===== config.mk =====
export PLATFORM = ihp-sg13g2
export DESIGN_NAME = mem_stage_lsu
export DESIGN_NICKNAME = d
export VERILOG_FILES = /design/src/rtl/lsu_pkg.sv /design/src/rtl/lsu_align.sv /design/src/rtl/mem_stage_lsu.sv
export SDC_FILE = /design/constraint.sdc
export NUM_CORES = 1
export LEC_CHECK = 0
export BUFFER_PORTS_ARGS = -buffer_cell sg13g2_buf_2
export CAP_MARGIN = 30
export CORE_ASPECT_RATIO = 0.7
export CORE_MARGIN = 20
export CORE_UTILIZATION = 25
export CTS_CLUSTER_SIZE = 7
export DETAILED_ROUTE_END_ITERATION = 7
export PLACE_DENSITY_LB_ADDON = 0.1
export SLEW_MARGIN = 10
export SYNTH_ARGS = -nofsm -noshare
export SYNTH_HDL_FRONTEND = slang
export SYNTH_SLANG_ARGS = --single-unit

===== constraint.sdc =====
create_clock -name clk -period 1.4 [get_ports clk]
set_input_delay 0.28 -clock clk [delete_from_list [all_inputs] [get_ports clk]]
set_output_delay 0.28 -clock clk [all_outputs]
set_load 0.02 [all_outputs]

===== src/rtl/lsu_pkg.sv =====
// Shared types and constants for the MEM-stage load/store unit.
package lsu_pkg;

    typedef enum logic [1:0] {
        IDLE = 2'd0,
        REQ  = 2'd1,
        WAIT = 2'd2,
        DONE = 2'd3
    } lsuState_e;

    localparam logic [2:0] F3_B  = 3'b000;
    localparam logic [2:0] F3_H  = 3'b001;
    localparam logic [2:0] F3_W  = 3'b010;
    localparam logic [2:0] F3_BU = 3'b100;
    localparam logic [2:0] F3_HU = 3'b101;

endpackage


===== src/rtl/lsu_align.sv =====
// Byte-lane steering: store enables/replication and load extract/extend.
module lsu_align
    import lsu_pkg::*;
(
    input  logic [2:0]  funct3,
    input  logic [1:0]  addrLow,
    input  logic [31:0] storeData,
    input  logic [31:0] rdata,
    output logic [3:0]  be,
    output logic [31:0] wdata,
    output logic [31:0] loadValue
);

    logic [31:0] shifted;

    always_comb begin
        shifted   = rdata >> {addrLow, 3'b000};
        be        = 4'b1111;
        wdata     = storeData;
        loadValue = shifted;
        case (funct3)
            F3_B: begin
                be        = 4'b0001 << addrLow;
                wdata     = {4{storeData[7:0]}};
                loadValue = {{24{shifted[7]}}, shifted[7:0]};
            end
            F3_BU: begin
                be        = 4'b0001 << addrLow;
                wdata     = {4{storeData[7:0]}};
                loadValue = {24'd0, shifted[7:0]};
            end
            F3_H: begin
                be        = 4'b0011 << addrLow;
                wdata     = {2{storeData[15:0]}};
                loadValue = {{16{shifted[15]}}, shifted[15:0]};
            end
            F3_HU: begin
                be        = 4'b0011 << addrLow;
                wdata     = {2{storeData[15:0]}};
                loadValue = {16'd0, shifted[15:0]};
            end
            default: begin
                be        = 4'b1111;
                wdata     = storeData;
                loadValue = shifted;
            end
        endcase
    end

endmodule


===== src/rtl/mem_stage_lsu.sv =====
// MEM pipeline stage: issues data-memory requests and stalls until the bus answers.
module mem_stage_lsu
    import lsu_pkg::*;
(
    input  logic        clk,
    input  logic        rst,
    input  logic        ex_valid,
    input  logic [31:0] ex_alu_result,
    input  logic [31:0] ex_store_data,
    input  logic [4:0]  ex_rd,
    input  logic        ex_reg_write,
    input  logic        ex_mem_to_reg,
    input  logic        ex_mem_read,
    input  logic        ex_mem_write,
    input  logic [2:0]  ex_funct3,
    output logic        dmem_req_valid,
    input  logic        dmem_req_ready,
    output logic [31:0] dmem_req_addr,
    output logic        dmem_req_we,
    output logic [3:0]  dmem_req_be,
    output logic [31:0] dmem_req_wdata,
    input  logic        dmem_rsp_valid,
    input  logic [31:0] dmem_rsp_rdata,
    output logic [31:0] wb_alu_output,
    output logic [31:0] wb_data_output,
    output logic [4:0]  wb_rd,
    output logic        wb_reg_write,
    output logic        wb_mem_to_reg,
    output logic        wb_en,
    output logic        stall,
    output logic        misaligned
);

    lsuState_e   state, nextState;
    logic [31:0] addrQ, storeDataQ, loadDataQ;
    logic        weQ;
    logic [2:0]  funct3Q;
    logic [1:0]  addrLowQ;
    logic [31:0] loadValue;
    logic        memOp, badAccess, illegal;

    // Raw store data is captured and aligned from the captured funct3/offset,
    // so the bus lanes stay stable for the whole request.
    lsu_align u_align (
        .funct3    (funct3Q),
        .addrLow   (addrLowQ),
        .storeData (storeDataQ),
        .rdata     (dmem_rsp_rdata),
        .be        (dmem_req_be),
        .wdata     (dmem_req_wdata),
        .loadValue (loadValue)
    );

    always_comb begin
        memOp = ex_valid & (ex_mem_read | ex_mem_write);
        case (ex_funct3)
            F3_B:    badAccess = 1'b0;
            F3_BU:   badAccess = ex_mem_write;
            F3_H:    badAccess = ex_alu_result[0];
            F3_HU:   badAccess = ex_alu_result[0] | ex_mem_write;
            F3_W:    badAccess = |ex_alu_result[1:0];
            default: badAccess = 1'b1;
        endcase
        illegal = memOp & (badAccess | (ex_mem_read & ex_mem_write));
    end

    always_comb begin
        nextState      = state;
        dmem_req_valid = 1'b0;
        stall          = 1'b0;
        wb_en          = 1'b0;
        misaligned     = 1'b0;
        wb_reg_write   = ex_valid & ex_reg_write;
        case (state)
            IDLE: begin
                if (illegal) begin
                    misaligned   = 1'b1;
                    wb_reg_write = 1'b0;
                    wb_en        = 1'b1;
                end else if (memOp) begin
                    stall     = 1'b1;
                    nextState = REQ;
                end else begin
                    wb_en = 1'b1;
                end
            end
            REQ: begin
                dmem_req_valid = 1'b1;
                stall          = 1'b1;
                if (dmem_req_ready) nextState = WAIT;
            end
            WAIT: begin
                stall = 1'b1;
                if (dmem_rsp_valid) nextState = DONE;
            end
            DONE: begin
                wb_en     = 1'b1;
                nextState = IDLE;
            end
            default: nextState = IDLE;
        endcase
        if (!rst) begin
            dmem_req_valid = 1'b0;
            stall          = 1'b0;
            wb_en          = 1'b0;
            misaligned     = 1'b0;
        end
    end

    always_ff @(posedge clk) begin
        if (!rst) begin
            state      <= IDLE;
            addrQ      <= '0;
            storeDataQ <= '0;
            weQ        <= 1'b0;
            funct3Q    <= '0;
            addrLowQ   <= '0;
            loadDataQ  <= '0;
        end else begin
            state <= nextState;
            if (state == IDLE && memOp && !illegal) begin
                addrQ      <= {ex_alu_result[31:2], 2'b00};
                storeDataQ <= ex_store_data;
                weQ        <= ex_mem_write;
                funct3Q    <= ex_funct3;
                addrLowQ   <= ex_alu_result[1:0];
            end
            if (state == WAIT && dmem_rsp_valid && !weQ) loadDataQ <= loadValue;
        end
    end

    assign dmem_req_addr  = addrQ;
    assign dmem_req_we    = weQ;
    assign wb_alu_output  = ex_alu_result;
    assign wb_data_output = loadDataQ;
    assign wb_rd          = ex_rd;
    assign wb_mem_to_reg  = ex_mem_to_reg;

endmodule

=== Word-level counts from Yosys, hierarchy flattened ===
Index checks and enable logic that the tools add are counted.

* Bits in registers: 102
* Input port bits: 113
* Logic and storage cells: 69

* Equal/unequal tests: 14
* Shift-type cells: 3
* Mux-type cells: 24
* Bitwise gates (word level): 7
* Reduce and logical (&&, ||, !) cells: 14

{| class="wikitable"
|+ Operators by type and width
! operator !! count
|-
| 32-bit case mux with 4 select lines || 1
|-
| 32-bit case mux with 2 select lines || 1
|-
| 32-bit by 5-bit >> shifter with 32-bit output || 1
|-
| 1-bit two-way mux || 13
|-
| 3-bit equality test, second input constant || 4
|-
| 2-bit two-way mux || 4
|-
| 2-bit != test, second input constant || 4
|-
| 2-bit case mux with 4 select lines || 1
|-
| 4-bit case mux with 2 select lines || 1
|-
| 2-bit OR reduction || 4
|-
| 3-bit by 1-bit equality test with 1-bit output, second input constant || 2
|-
| 3-bit logical NOT || 2
|-
| 1-bit case mux with 5 select lines || 1
|-
| 1-bit AND || 4
|-
| 2-bit equality test, second input constant || 2
|-
| 1-bit logical AND || 4
|-
| 1-bit case mux with 2 select lines || 2
|-
| 4-bit AND reduction || 1
|-
| 1-bit by 2-bit left shift with 4-bit output, first input constant || 1
|-
| 2-bit by 2-bit left shift with 4-bit output, first input constant || 1
|-
| 3-bit by 2-bit equality test with 1-bit output, second input constant || 1
|-
| 1-bit bitwise OR || 3
|-
| 2-bit by 1-bit equality test with 1-bit output, second input constant || 1
|-
| 1-bit logical NOT || 2
|-
| 2-bit logical NOT || 1
|}

=== Depth between registers and ports, before layout ===
Gate-level depths: netlist (run 1).

* Depth after elaboration: 7
* Mapped depth: 8
* Depth with buffers taken out: 4

=== Hierarchy ===
A second synthesis (run 1) with hierarchy kept.

* Cells, all modules: 663
* Area, all modules: 11510.6 um^2

{| class="wikitable"
|+ Modules (own cells, without submodules)
! module !! instances !! cells an instance !! area each (um^2) !! seq. area each (um^2)
|-
| mem_stage_lsu || 1 || 477 || 9491.1 || 4996.9
|-
| lsu_align || 1 || 186 || 2019.4 || 0.0
|}

=== Least setup slack after synthesis (run 1) ===
OpenSTA, ideal clock, no wires.

* Path kind: input-to-output
* Start: input port rst
* End: output port misaligned
* Arrival: 0.907 ns
* Required time: 1.120 ns
* Path slack: 0.213 ns
* Stages on the path: 5
* Path buffers: 4
* Path through: buf_2 > buf_2 > buf_2 > buf_1 > and3_1

* Longest elaborated chain between the ends: 1

{| class="wikitable"
|+ Ends and longest elaborated chain
! item !! line !! text
|-
| from (decl) || mem_stage_lsu.sv:6 || <nowiki>input logic rst,</nowiki>
|-
| 1-bit two-way mux || mem_stage_lsu.sv:102 || <nowiki>if (!rst) begin</nowiki>
|-
| to (decl) || mem_stage_lsu.sv:31 || <nowiki>output logic misaligned</nowiki>
|}

Every way passes these cells.

=== Final worst setup path (run 1) ===
* Start: input port ex_funct3[2]
* End: output port stall

* Longest elaborated chain between the ends: 7

{| class="wikitable"
|+ Ends and longest elaborated chain
! item !! line !! text
|-
| from (decl) || mem_stage_lsu.sv:15 || <nowiki>input logic [2:0] ex_funct3,</nowiki>
|-
| 3-bit by 2-bit equality test with 1-bit output (tied with other cells) || mem_stage_lsu.sv:56 || <nowiki>case (ex_funct3)</nowiki>
|-
| 1-bit case mux with 5 select lines * || mem_stage_lsu.sv:56 ||
|-
| 1-bit bitwise OR * || mem_stage_lsu.sv:64 || <nowiki>illegal = memOp & (badAccess | (ex_mem_read & ex_mem_write));</nowiki>
|-
| 1-bit AND * || mem_stage_lsu.sv:64 ||
|-
| 1-bit two-way mux * || mem_stage_lsu.sv:76 || <nowiki>if (illegal) begin</nowiki>
|-
| 1-bit case mux with 2 select lines * || mem_stage_lsu.sv:74 || <nowiki>case (state)</nowiki>
|-
| 1-bit two-way mux * || mem_stage_lsu.sv:102 ||
|-
| to (decl) || mem_stage_lsu.sv:30 || <nowiki>output logic stall,</nowiki>
|}

Mark *: on every way between the ends. The rest lies on a longest branch, timed or not.

==> results of run 1 <==
[placed cells by master, fill, tap and decap left out, types with 16 or more instances in the layout]
master,n
o21ai_1,45
buf_16,16
a21oi_1,20
buf_2,260
mux2_1,116
dfrbpq_1,97
and2_1,153
buf_1,64
inv_1,16
buf_8,22
tiehi,102
a221oi_1,23
[synth_stat cells, drive strengths merged]
library cell / instances
nand2: 13
and2: 153
o21ai: 45
mux2: 124
or3: 1
nand3b: 1
and3: 2
mux4: 1
a21o: 2
and4: 1
tiehi: 1
buf: 108
nor2: 16
nand3: 12
tielo: 1
or2: 2
dfrbpq: 102
nor3: 13
a21oi: 21
nor2b: 12
nand2b: 3
a221oi: 23
nor4: 1
inv: 8
[tightest hold or removal path: stages]
cell,delay (ns)
buf_2,0.07
a21oi_1,0.07
a221oi_1,0.07
[sequential cells by signal, indices dropped and copies added (netlist names)]
register / flops
dmem_req_addr: 30
addrLowQ: 2
funct3Q: 3
state: 2
dmem_req_we: 1
wb_data_output: 32
storeDataQ: 32
[how the worst min path moves through the flow]
| stage | slack, ns | to | start | cells past startpoint |
|---|---|---|---|---|
| detailed placement | 0.28 | wb_data_output[11]$_SDFFE_PN0P_ | wb_data_output[11]$_SDFFE_PN0P_ | 2 |
| global placement | 0.28 | wb_data_output[13]$_SDFFE_PN0P_ | wb_data_output[13]$_SDFFE_PN0P_ | 2 |
| floorplan | 0.33 | wb_data_output[15]$_SDFFE_PN0P_ | funct3Q[2]$_SDFFE_PN0P_ | 3 |
| finish | 0.23 | wb_data_output[24]$_SDFFE_PN0P_ | dmem_rsp_rdata[24] | 3 |
| CTS | 0.19 | wb_data_output[26]$_SDFFE_PN0P_ | dmem_rsp_rdata[26] | 3 |
| global route | 0.19 | wb_data_output[27]$_SDFFE_PN0P_ | dmem_rsp_rdata[27] | 3 |
[timing repair]
item / CTS / global route
setup endpoints to repair: 27 / 23
resized for setup: 14 / 18
hold buffers: 0 / 0
setup buffers: 7 / 1
pin swaps: 4 / 4
endpoints found under the hold margin: 0 / 0
gates cloned: 0 / 0
[cell families after synthesis]
kind of cell / Yosys count
AND/OR/NAND/NOR: 230
multiplexers: 125
buffers and inverters: 116
flip-flops: 102
AO/OA/AOI/OAI: 91
other: 2
[power groups by stage]
stage / Combinational, mW / Clock, mW / Sequential [mW]
floorplan: 0.524 / 0 / 4.15
global placement: 0.878 / 0 / 4.15
detailed placement: 0.872 / 0 / 4.15
CTS: 0.883 / 2.80 / 4.11
global route: 0.974 / 2.90 / 4.12
finish: 0.885 / 2.71 / 4.11
[per-layer routing]
layer,vias to the layer above,share of wire (%),wire (um),track usage (%)
Metal2,2348,51,16400,14.5
Metal5,-,0,0,0
Metal3,33,48,15500,11.6
Metal4,0,0.59,190,0
Metal1,2936,-,-,-
[per-stage QoR]
| stage | power, mW | utilization [%] | hold WS, ns |
|---|---|---|---|
| after floorplan | 4.68 | - | 0.325 |
| after global placement | 5.03 | 32.2 | 0.284 |
| after detailed placement | 5.02 | 32.2 | 0.284 |
| after CTS | 7.79 | 34.2 | 0.194 |
| after global routing | 7.99 | 34.5 | 0.195 |
| final | 7.70 | 34.5 | 0.228 |
[final cells by class]
cell class | count | share of cell area [%]
clock buffers | 17 | 4.88
tie cells | 104 | 4.91
clock inverters | 10 | 0.354
flip-flops and latches | 102 | 32.6
repair buffers | 350 | 22.1
multi-input cells | 446 | 34.9
inverters | 8 | 0.307
==> flow_summary.json, run 1 <==
{
  "dieArea_um2": 65300,
  "finalClockSkew_ns": 0.00303,
  "placed_cell_area_um2": 14400,
  "cp_max_fo": 3,
  "relSlewSlack_pct": 87.9,
  "multi_input_area_um2": 5360,
  "arrival_ns": 1.08,
  "num_io_pins": 257,
  "routabilityCongestion": 0.561,
  "antenna_found_initial": 0,
  "h-tree-depth": 4,
  "dp.cells": 1003,
  "vias_per_cell": 5.13,
  "synthSimpleGateAreaFrac_pct": 18.0,
  "grt_use_total_pct": 6.44,
  "p_sw_share_pct": 19.0,
  "dieWidth_um": 297,
  "rows": 46,
  "violations": "fanout limit",
  "crit_required_ns": 1.12,
  "yosys.area.top_type": "dfrbpq_1",
  "ys_ff_latch": 102,
  "setup_violations": 0,
  "path_clk_slew_ns": 0.03,
  "fin_cells": 1037,
  "cts_buffers": 17,
  "synthCells": 666,
  "nWellTaps": 0,
  "regArea_um2": 5010,
  "status": "complete, but fails checks",
  "drv_fanout": 1,
  "ir_drop_mv": 7.65,
  "crit_family": "simple AND/OR/NAND/NOR gates",
  "r2r-end": "wb_data_output[31]$_SDFFE_PN0P_",
  "synth_area_leaders": "dfrbpq_1, mux2_1, and2_1",
  "dp_slack_ns": -0.0823,
  "avgSynthCellArea_um2": 17.3,
  "setup_ws_ns": 0.0374,
  "worst-path-buf-inv": 3,
  "worstHoldPathType": "input pin to register",
  "wirelength_mm": 32.1,
  "critPathMaxStageDelay_ns": 0.20,
  "synth_area_um2": 11500,
  "leakage_nw": 1910,
  "vias": 5317,
  "end_kind": "primary output",
  "crit_chain": "buf_2 > buf_2 > o21ai_1 > nand2_2 > or3_2 > a21oi_2 > buf_2",
  "first_global_vias": 6028,
  "grt_overflow": 0,
  "r2r_start": "funct3Q[0]$_SDFFE_PN0P_",
  "first_iter_violations": 200,
  "finalCriticalPeriod_ns": 1.36,
  "core_area_um2": 44600,
  "root_buffer": "buf_8",
  "final_area_um2": 15400,
  "p_comb_share_pct": 11.5,
  "min_period_over_period_pct": 97.3,
  "cts_tree": "built",
  "path_common_cell": "buf_2",
  "num-nets-final": 1142,
  "postRouteAntennaNets": 0,
  "cp.depth": 7,
  "power.internal_mw": 6.23,
  "synth_warnings": 1,
  "grt_setup_unrepaired": "true",
  "synth_comb_area_leader": "multiplexers",
  "setup_tns_ns": 0,
  "p_seq_share_pct": 53.4,
  "synth-seq-area-share_pct": 43.3,
  "r2r_slack_ns": 0.15,
  "n_fill_cell": 2981,
  "clock_path_buffers": 2,
  "grt_pass1_wl_mm": 46.5,
  "crit_end": "stall",
  "grt_max_degree": 17,
  "drv_slew": 0,
  "remaining_drc_errors": 0,
  "worstMarginPinSlew_ns": 0.303,
  "start_util_pct": 25.9,
  "dp_hpwl_mm": 27.1,
  "area_growth_pct": 33.0,
  "synth_mux_area_share_pct": 19.9,
  "insertion_delay_ns": 0.30,
  "critPathLaunch": "ex_funct3[2]",
  "wl_per_cell_um": 31.0,
  "reg2reg_depth": 7,
  "crit_path_start_kind": "input pin",
  "drive_gt1_share_pct": 31.5,
  "post_synth_num_cell_types": 32,
  "clockPowerShare_pct": 35.1,
  "drtPass1Iterations": 4,
  "maxCapViolCount": 0,
  "hold_violations": 0,
  "power_density_nw_per_um2": 501,
  "dieHeight_um": 220,
  "yosys.area_share.xor_xnor_pct": 0,
  "numPortBuffers": 242,
  "switching_power_mw": 1.46,
  "antenna_cells": 0,
  "fmax_mhz": 734,
  "synth_top_area_share_pct": 43.3,
  "critPathKind": "input pin to primary output",
  "cp_slowest_cell": "or3_2",
  "cts_sinks": 102,
  "synth-compound-area-share_pct": 8.30
}
Note: power is estimated with default switching activity, not from simulation.
==> run 2, diff against run 1 <==
--- a/config.mk
+++ b/config.mk
@@ -12,7 +12,8 @@
 export CORE_UTILIZATION = 25
 export CTS_CLUSTER_SIZE = 7
 export DETAILED_ROUTE_END_ITERATION = 7
-export PLACE_DENSITY_LB_ADDON = 0.1
+export PLACE_DENSITY_LB_ADDON = 0.3
+export RECOVER_POWER = 50
 export SLEW_MARGIN = 10
 export SYNTH_ARGS = -nofsm -noshare
 export SYNTH_HDL_FRONTEND = slang
==> flow_summary.json, run 2 (synthesis results as in run 1) <==
{
  "status": "complete, but fails checks",
  "violations": "fanout limit",
  "vias": 5347,
  "grt_use_total_pct": 6.34,
  "grt_overflow": 0,
  "vias_per_cell": 5.20,
  "hold_buffers": 0,
  "crit_required_ns": 1.58,
  "worstMarginPinSlew_ns": 0.322,
  "ir_drop_mv": 7.29,
  "finalClockSkew_ns": 0.00506,
  "finalCriticalPeriod_ns": 1.33,
  "layout_common_cells": "buf_2, and2_1, buf_1",
  "drv_fanout": 1,
  "setup_ws_ns": 0.0682,
  "path_clk_slew_ns": 0.03,
  "grt_setup_unrepaired": "true",
  "relSlewSlack_pct": 87.2,
  "end_kind": "register",
  "cp_slowest_cell": "dfrbpq_1",
  "first_global_vias": 5894,
  "route.metal3.wl_mm": 15.4,
  "remaining_drc_errors": 0,
  "route.metal4.wl_um": 229,
  "dieArea_um2": 65300,
  "drv_slew": 0,
  "placed_cell_area_um2": 14400,
  "drtPass1Iterations": 6,
  "dp_slack_ns": -0.000431,
  "numPortBuffers": 242,
  "postRouteAntennaNets": 0,
  "grt_pass1_wl_mm": 46.1,
  "maxCapViolCount": 0,
  "crit_chain": "nor3_1 > and4_1 > buf_2 > buf_8 > buf_4 > mux2_1",
  "wl_per_cell_um": 31.1,
  "h-tree-depth": 4,
  "cts_sinks": 102,
  "crit_path_start_kind": "register",
  "dp_hpwl_mm": 26.8,
  "first_iter_violations": 185,
  "antenna_found_initial": 0,
  "nWellTaps": 0,
  "min_path_cells": 3,
  "reg2reg_depth": 6,
  "antenna_cells": 0,
  "num-nets-final": 1133,
  "highest_layer": "Metal4",
  "arrival_ns": 1.51,
  "final_area_um2": 15200,
  "wirelength_mm": 31.9,
  "metal2_length_mm": 16.3,
  "core_area_um2": 44600,
  "leakage_nw": 1920,
  "min_period_over_period_pct": 95.1,
  "critPathKind": "register to register",
  "start_util_pct": 25.9,
  "insertion_delay_ns": 0.30,
  "worstHoldPathType": "input pin to register",
  "critPathMaxStageDelay_ns": 0.22,
  "routabilityCongestion": 0.578,
  "fmax_mhz": 751,
  "drive_gt1_share_pct": 21.9,
  "dieWidth_um": 297,
  "cp_max_fo": 8,
  "hold_violations": 0,
  "clock_path_buffers": 2,
  "root_buffer": "buf_8",
  "setup_violations": 0,
  "layout_commonest_cell": "buf_2",
  "power_density_nw_per_um2": 505,
  "cts_buffers": 17,
  "cts_tree": "built",
  "grt_max_degree": 17,
  "rows": 46,
  "area_growth_pct": 31.3,
  "dieHeight_um": 220,
  "num_io_pins": 257
}
==> run 2: cell types whose count changed in the layout (fill, tap and decap cells not counted), moves of 2 or more <==
cell    change
buf_16      +2
buf_4       +2
buf_1      +88
buf_2     -100
==> run 2: area by class of cell <==
cell class	count	area (um^2)
Tie cell	104	755
Clock buffer	17	749
Fill cell	2988	29400
Clock inverter	10	54.4
Sequential cell	102	5000
Multi-Input combinational cell	446	5340
Inverter	8	47.2
Timing Repair Buffer	341	3220
==> run 2: what timing repair did <==
action | CTS | global route
cloned | 0 | 0
pin swaps | 1 | 4
setup buffers | 3 | 1
endpoints found under the setup margin | 25 | 27
resized for setup | 6 | 17
==> run 2: worst paths after layout <==
kind / slack (ns) / startpoint / to
worst min-delay path: 0.23 / dmem_rsp_rdata[25] / wb_data_output[25]$_SDFFE_PN0P_
worst max-delay path: 0.07 / state[1]$_SDFFE_PN0P_ / dmem_req_addr[28]$_SDFFE_PN0P_
worst min register to register: 0.28 / wb_data_output[14]$_SDFFE_PN0P_ / wb_data_output[14]$_SDFFE_PN0P_
worst max register to register: 0.07 / state[1]$_SDFFE_PN0P_ / dmem_req_addr[28]$_SDFFE_PN0P_
==> run 2: critical path, delay by kind of cell, from the launching register on <==
kind / cells / cell delay [ns]
buffers and inverters: 3 / 0.40
flip-flops: 1 / 0.22
multiplexers: 1 / 0.16
AND/OR/NAND/NOR: 2 / 0.43
==> run 2: report_power, final <==
group / internal, mW / switching (mW)
logic: 0.412 / 0.446
registers: 4.06 / 0.0422
clock network: 1.73 / 0.952
==> run 2: stage by stage <==
step	total power, mW	TNS (ns)	utilization, %	std cells	hold slack [ns]
6_report	7.65	0	34.0	1028	0.229
4_1_cts	7.76	0	34.2	1027	0.182
3_5_place_dp	5.02	-0.000488	32.3	997	0.280
5_1_grt	7.93	-0.765	34.0	1028	0.202
2_1_floorplan	4.68	0	-	768	0.325
3_3_place_gp	5.02	-0.171	32.3	996	0.278
==> run 2: metal layers <==
metal	vias up	GRT usage, %
Metal2	2395	14.5
Metal1	2911	-
Metal5	-	0
Metal3	41	11.2
Metal4	0	0
==> run 3, diff against run 2 <==
--- a/config.mk
+++ b/config.mk
@@ -5,6 +5,7 @@
 export SDC_FILE = /design/constraint.sdc
 export NUM_CORES = 1
 export LEC_CHECK = 0
+export ABC_AREA = 1
 export BUFFER_PORTS_ARGS = -buffer_cell sg13g2_buf_2
 export CAP_MARGIN = 30
 export CORE_ASPECT_RATIO = 0.7
==> flow_summary.json, run 3 <==
{
  "final_area_um2": 15000,
  "dieHeight_um": 217,
  "fmax_mhz": 730,
  "drtPass1Iterations": 4,
  "remaining_drc_errors": 0,
  "clock_path_buffers": 2,
  "root_buffer": "buf_8",
  "dp.cells": 1184,
  "crit_required_ns": 1.12,
  "synthCells": 862,
  "grt_pass1_wl_mm": 46.3,
  "n_fill_cell": 3026,
  "antenna_cells": 0,
  "routabilityCongestion": 0.575,
  "crit_path_start_kind": "register",
  "path_clk_slew_ns": 0.03,
  "num_io_pins": 257,
  "post_synth_num_cell_types": 25,
  "dp_slack_ns": 0.00480,
  "netlist_top_cells_count": "nand2_1, dfrbpq_1, inv_1",
  "layout_commonest_cell": "nand2_1",
  "setup_violations": 0,
  "grt_setup_unrepaired": "true",
  "min_period_over_period_pct": 97.9,
  "wl_per_cell_um": 26.2,
  "grt_use_total_pct": 6.58,
  "rows": 46,
  "cts_buffers": 17,
  "synth_comb_area_leader": "simple AND/OR/NAND/NOR gates",
  "worstMarginPinSlew_ns": 0.203,
  "synth_warnings": 1,
  "start_util_pct": 25.5,
  "numPortBuffers": 242,
  "route.metal4.wl_um": 333,
  "antenna_found_initial": 0,
  "status": "complete, but fails checks",
  "synthFlopType": "dfrbpq_1",
  "worstHoldPathType": "input pin to register",
  "drv_fanout": 1,
  "avgSynthCellArea_um2": 13.0,
  "cp_slowest_cell": "dfrbpq_2",
  "vias_per_cell": 4.80,
  "relSlewSlack_pct": 91.9,
  "insertion_delay_ns": 0.30,
  "dieArea_um2": 63600,
  "hold_buffers": 0,
  "end_kind": "primary output",
  "hold_violations": 0,
  "synth_top_area_share_pct": 44.6,
  "crit_chain": "inv_4 > nand2_2 > nor3_2 > nand3_1 > buf_2 > a21oi_2 > buf_8",
  "wirelength_mm": 32.2,
  "num-nets-final": 1334,
  "placed_cell_area_um2": 14000,
  "grt_max_degree": 17,
  "dp_hpwl_mm": 27.0,
  "setup_ws_ns": 0.0292,
  "synthSimpleGateAreaFrac_pct": 33.5,
  "violations": "fanout limit",
  "core_area_um2": 43900,
  "maxCapViolCount": 0,
  "cts_tree": "built",
  "yosys.area_share.xor_xnor_pct": 0,
  "drive_gt1_share_pct": 19.7,
  "synth-seq-area-share_pct": 44.6,
  "finalClockSkew_ns": 0.00394,
  "finalPower_mw": 8.22,
  "vias": 5900,
  "area_growth_pct": 33.9,
  "metal2_length_mm": 15.7,
  "critPathKind": "register to primary output",
  "ir_drop_mv": 10.9,
  "route.metal3.wl_mm": 16.1,
  "dieWidth_um": 293,
  "arrival_ns": 1.09,
  "synth-compound-area-share_pct": 8.94,
  "synth_mux_area_share_pct": 0.809,
  "finalCriticalPeriod_ns": 1.37,
  "synth_area_leaders": "dfrbpq_1, nand2_1, nand2b_1",
  "layout_common_cells": "nand2_1, buf_1, buf_2",
  "fin_cells": 1229,
  "grt_overflow": 0,
  "holdWs_ns": 0.197,
  "postRouteAntennaNets": 0,
  "cts_sinks": 102,
  "yosys.area.top_type": "dfrbpq_1",
  "first_global_vias": 6390,
  "critPathMaxStageDelay_ns": 0.19,
  "synth_area_um2": 11200,
  "power_density_nw_per_um2": 548,
  "drv_slew": 0,
  "cp_max_fo": 3,
  "yosysMostFrequentCell": "nand2_1",
  "h-tree-depth": 4,
  "nWellTaps": 0,
  "ys_ff_latch": 102,
  "leakage_nw": 1860,
  "first_iter_violations": 192
}
==> run 3: path summary, 6_finish.rpt <==
| check | start | end | slack, ns | cells past startpoint |
|---|---|---|---|---|
| max | state[0]$_SDFFE_PN0P_ | stall | 0.03 | 7 |
| min | dmem_req_ready | state[0]$_SDFFE_PN0P_ | 0.20 | 4 |
| max reg2reg | state[0]$_SDFFE_PN0P_ | storeDataQ[17]$_SDFFE_PN0P_ | 0.09 | 10 |
| min reg2reg | wb_data_output[13]$_SDFFE_PN0P_ | wb_data_output[13]$_SDFFE_PN0P_ | 0.32 | 2 |
==> run 3: timing repair <==
| item | in CTS | in global routing |
|---|---|---|
| endpoints found under the setup margin | 24 | 88 |
| pin swaps | 4 | 3 |
| gates resized for setup | 24 | 26 |
| hold endpoints to repair | 0 | 0 |
| setup buffers | 12 | 10 |
==> run 3: cell families (layout without fill, tap and decap cells) <==
| group | Yosys count | count (layout) |
|---|---|---|
| simple gates | 458 | 458 |
| buf+inv | 185 | 450 |
| compound gates | 110 | 110 |
| flops | 102 | 102 |
| mux | 5 | 5 |
| other cells | 2 | 104 |
==> run 3: power breakdown <==
group / internal [mW] / switching, mW
registers: 4.20 / 0.0725
clock network: 1.73 / 0.944
logic: 0.533 / 0.739
==> run 3: through the flow <==
stage / setup TNS (ns) / util [%]
after floorplan: 0 / -
after global placement: 0 / 32.0
after detailed placement: 0 / 32.0
after CTS: 0 / 34.2
after global routing: -0.423 / 34.2
final: 0 / 34.2
==> run 3: layout make-up <==
cell class	instances	area, um^2	area share (%)
clock buffers	17	749	4.99
clock inverters	10	54.4	0.363
multi-input cells	573	4880	32.5
flip-flops and latches	102	5010	33.3
tie cells	104	755	5.03
repair buffers	339	3080	20.5
inverters	84	479	3.19
==> run 3: metal layers <==
layer,global-route usage (%),up-vias,share of wire (%)
Metal1,-,3290,-
Metal2,14.4,2550,49
Metal3,12.1,58,50
Metal4,0,2,1.0
Metal5,0,-,0.019
==> run 3: worst max-delay path: cells and delay by family, from the launching register on <==
family,cells,cell delay [ns]
simple gates,3,0.26
compound gates,1,0.09
flops,1,0.19
buf+inv,3,0.25
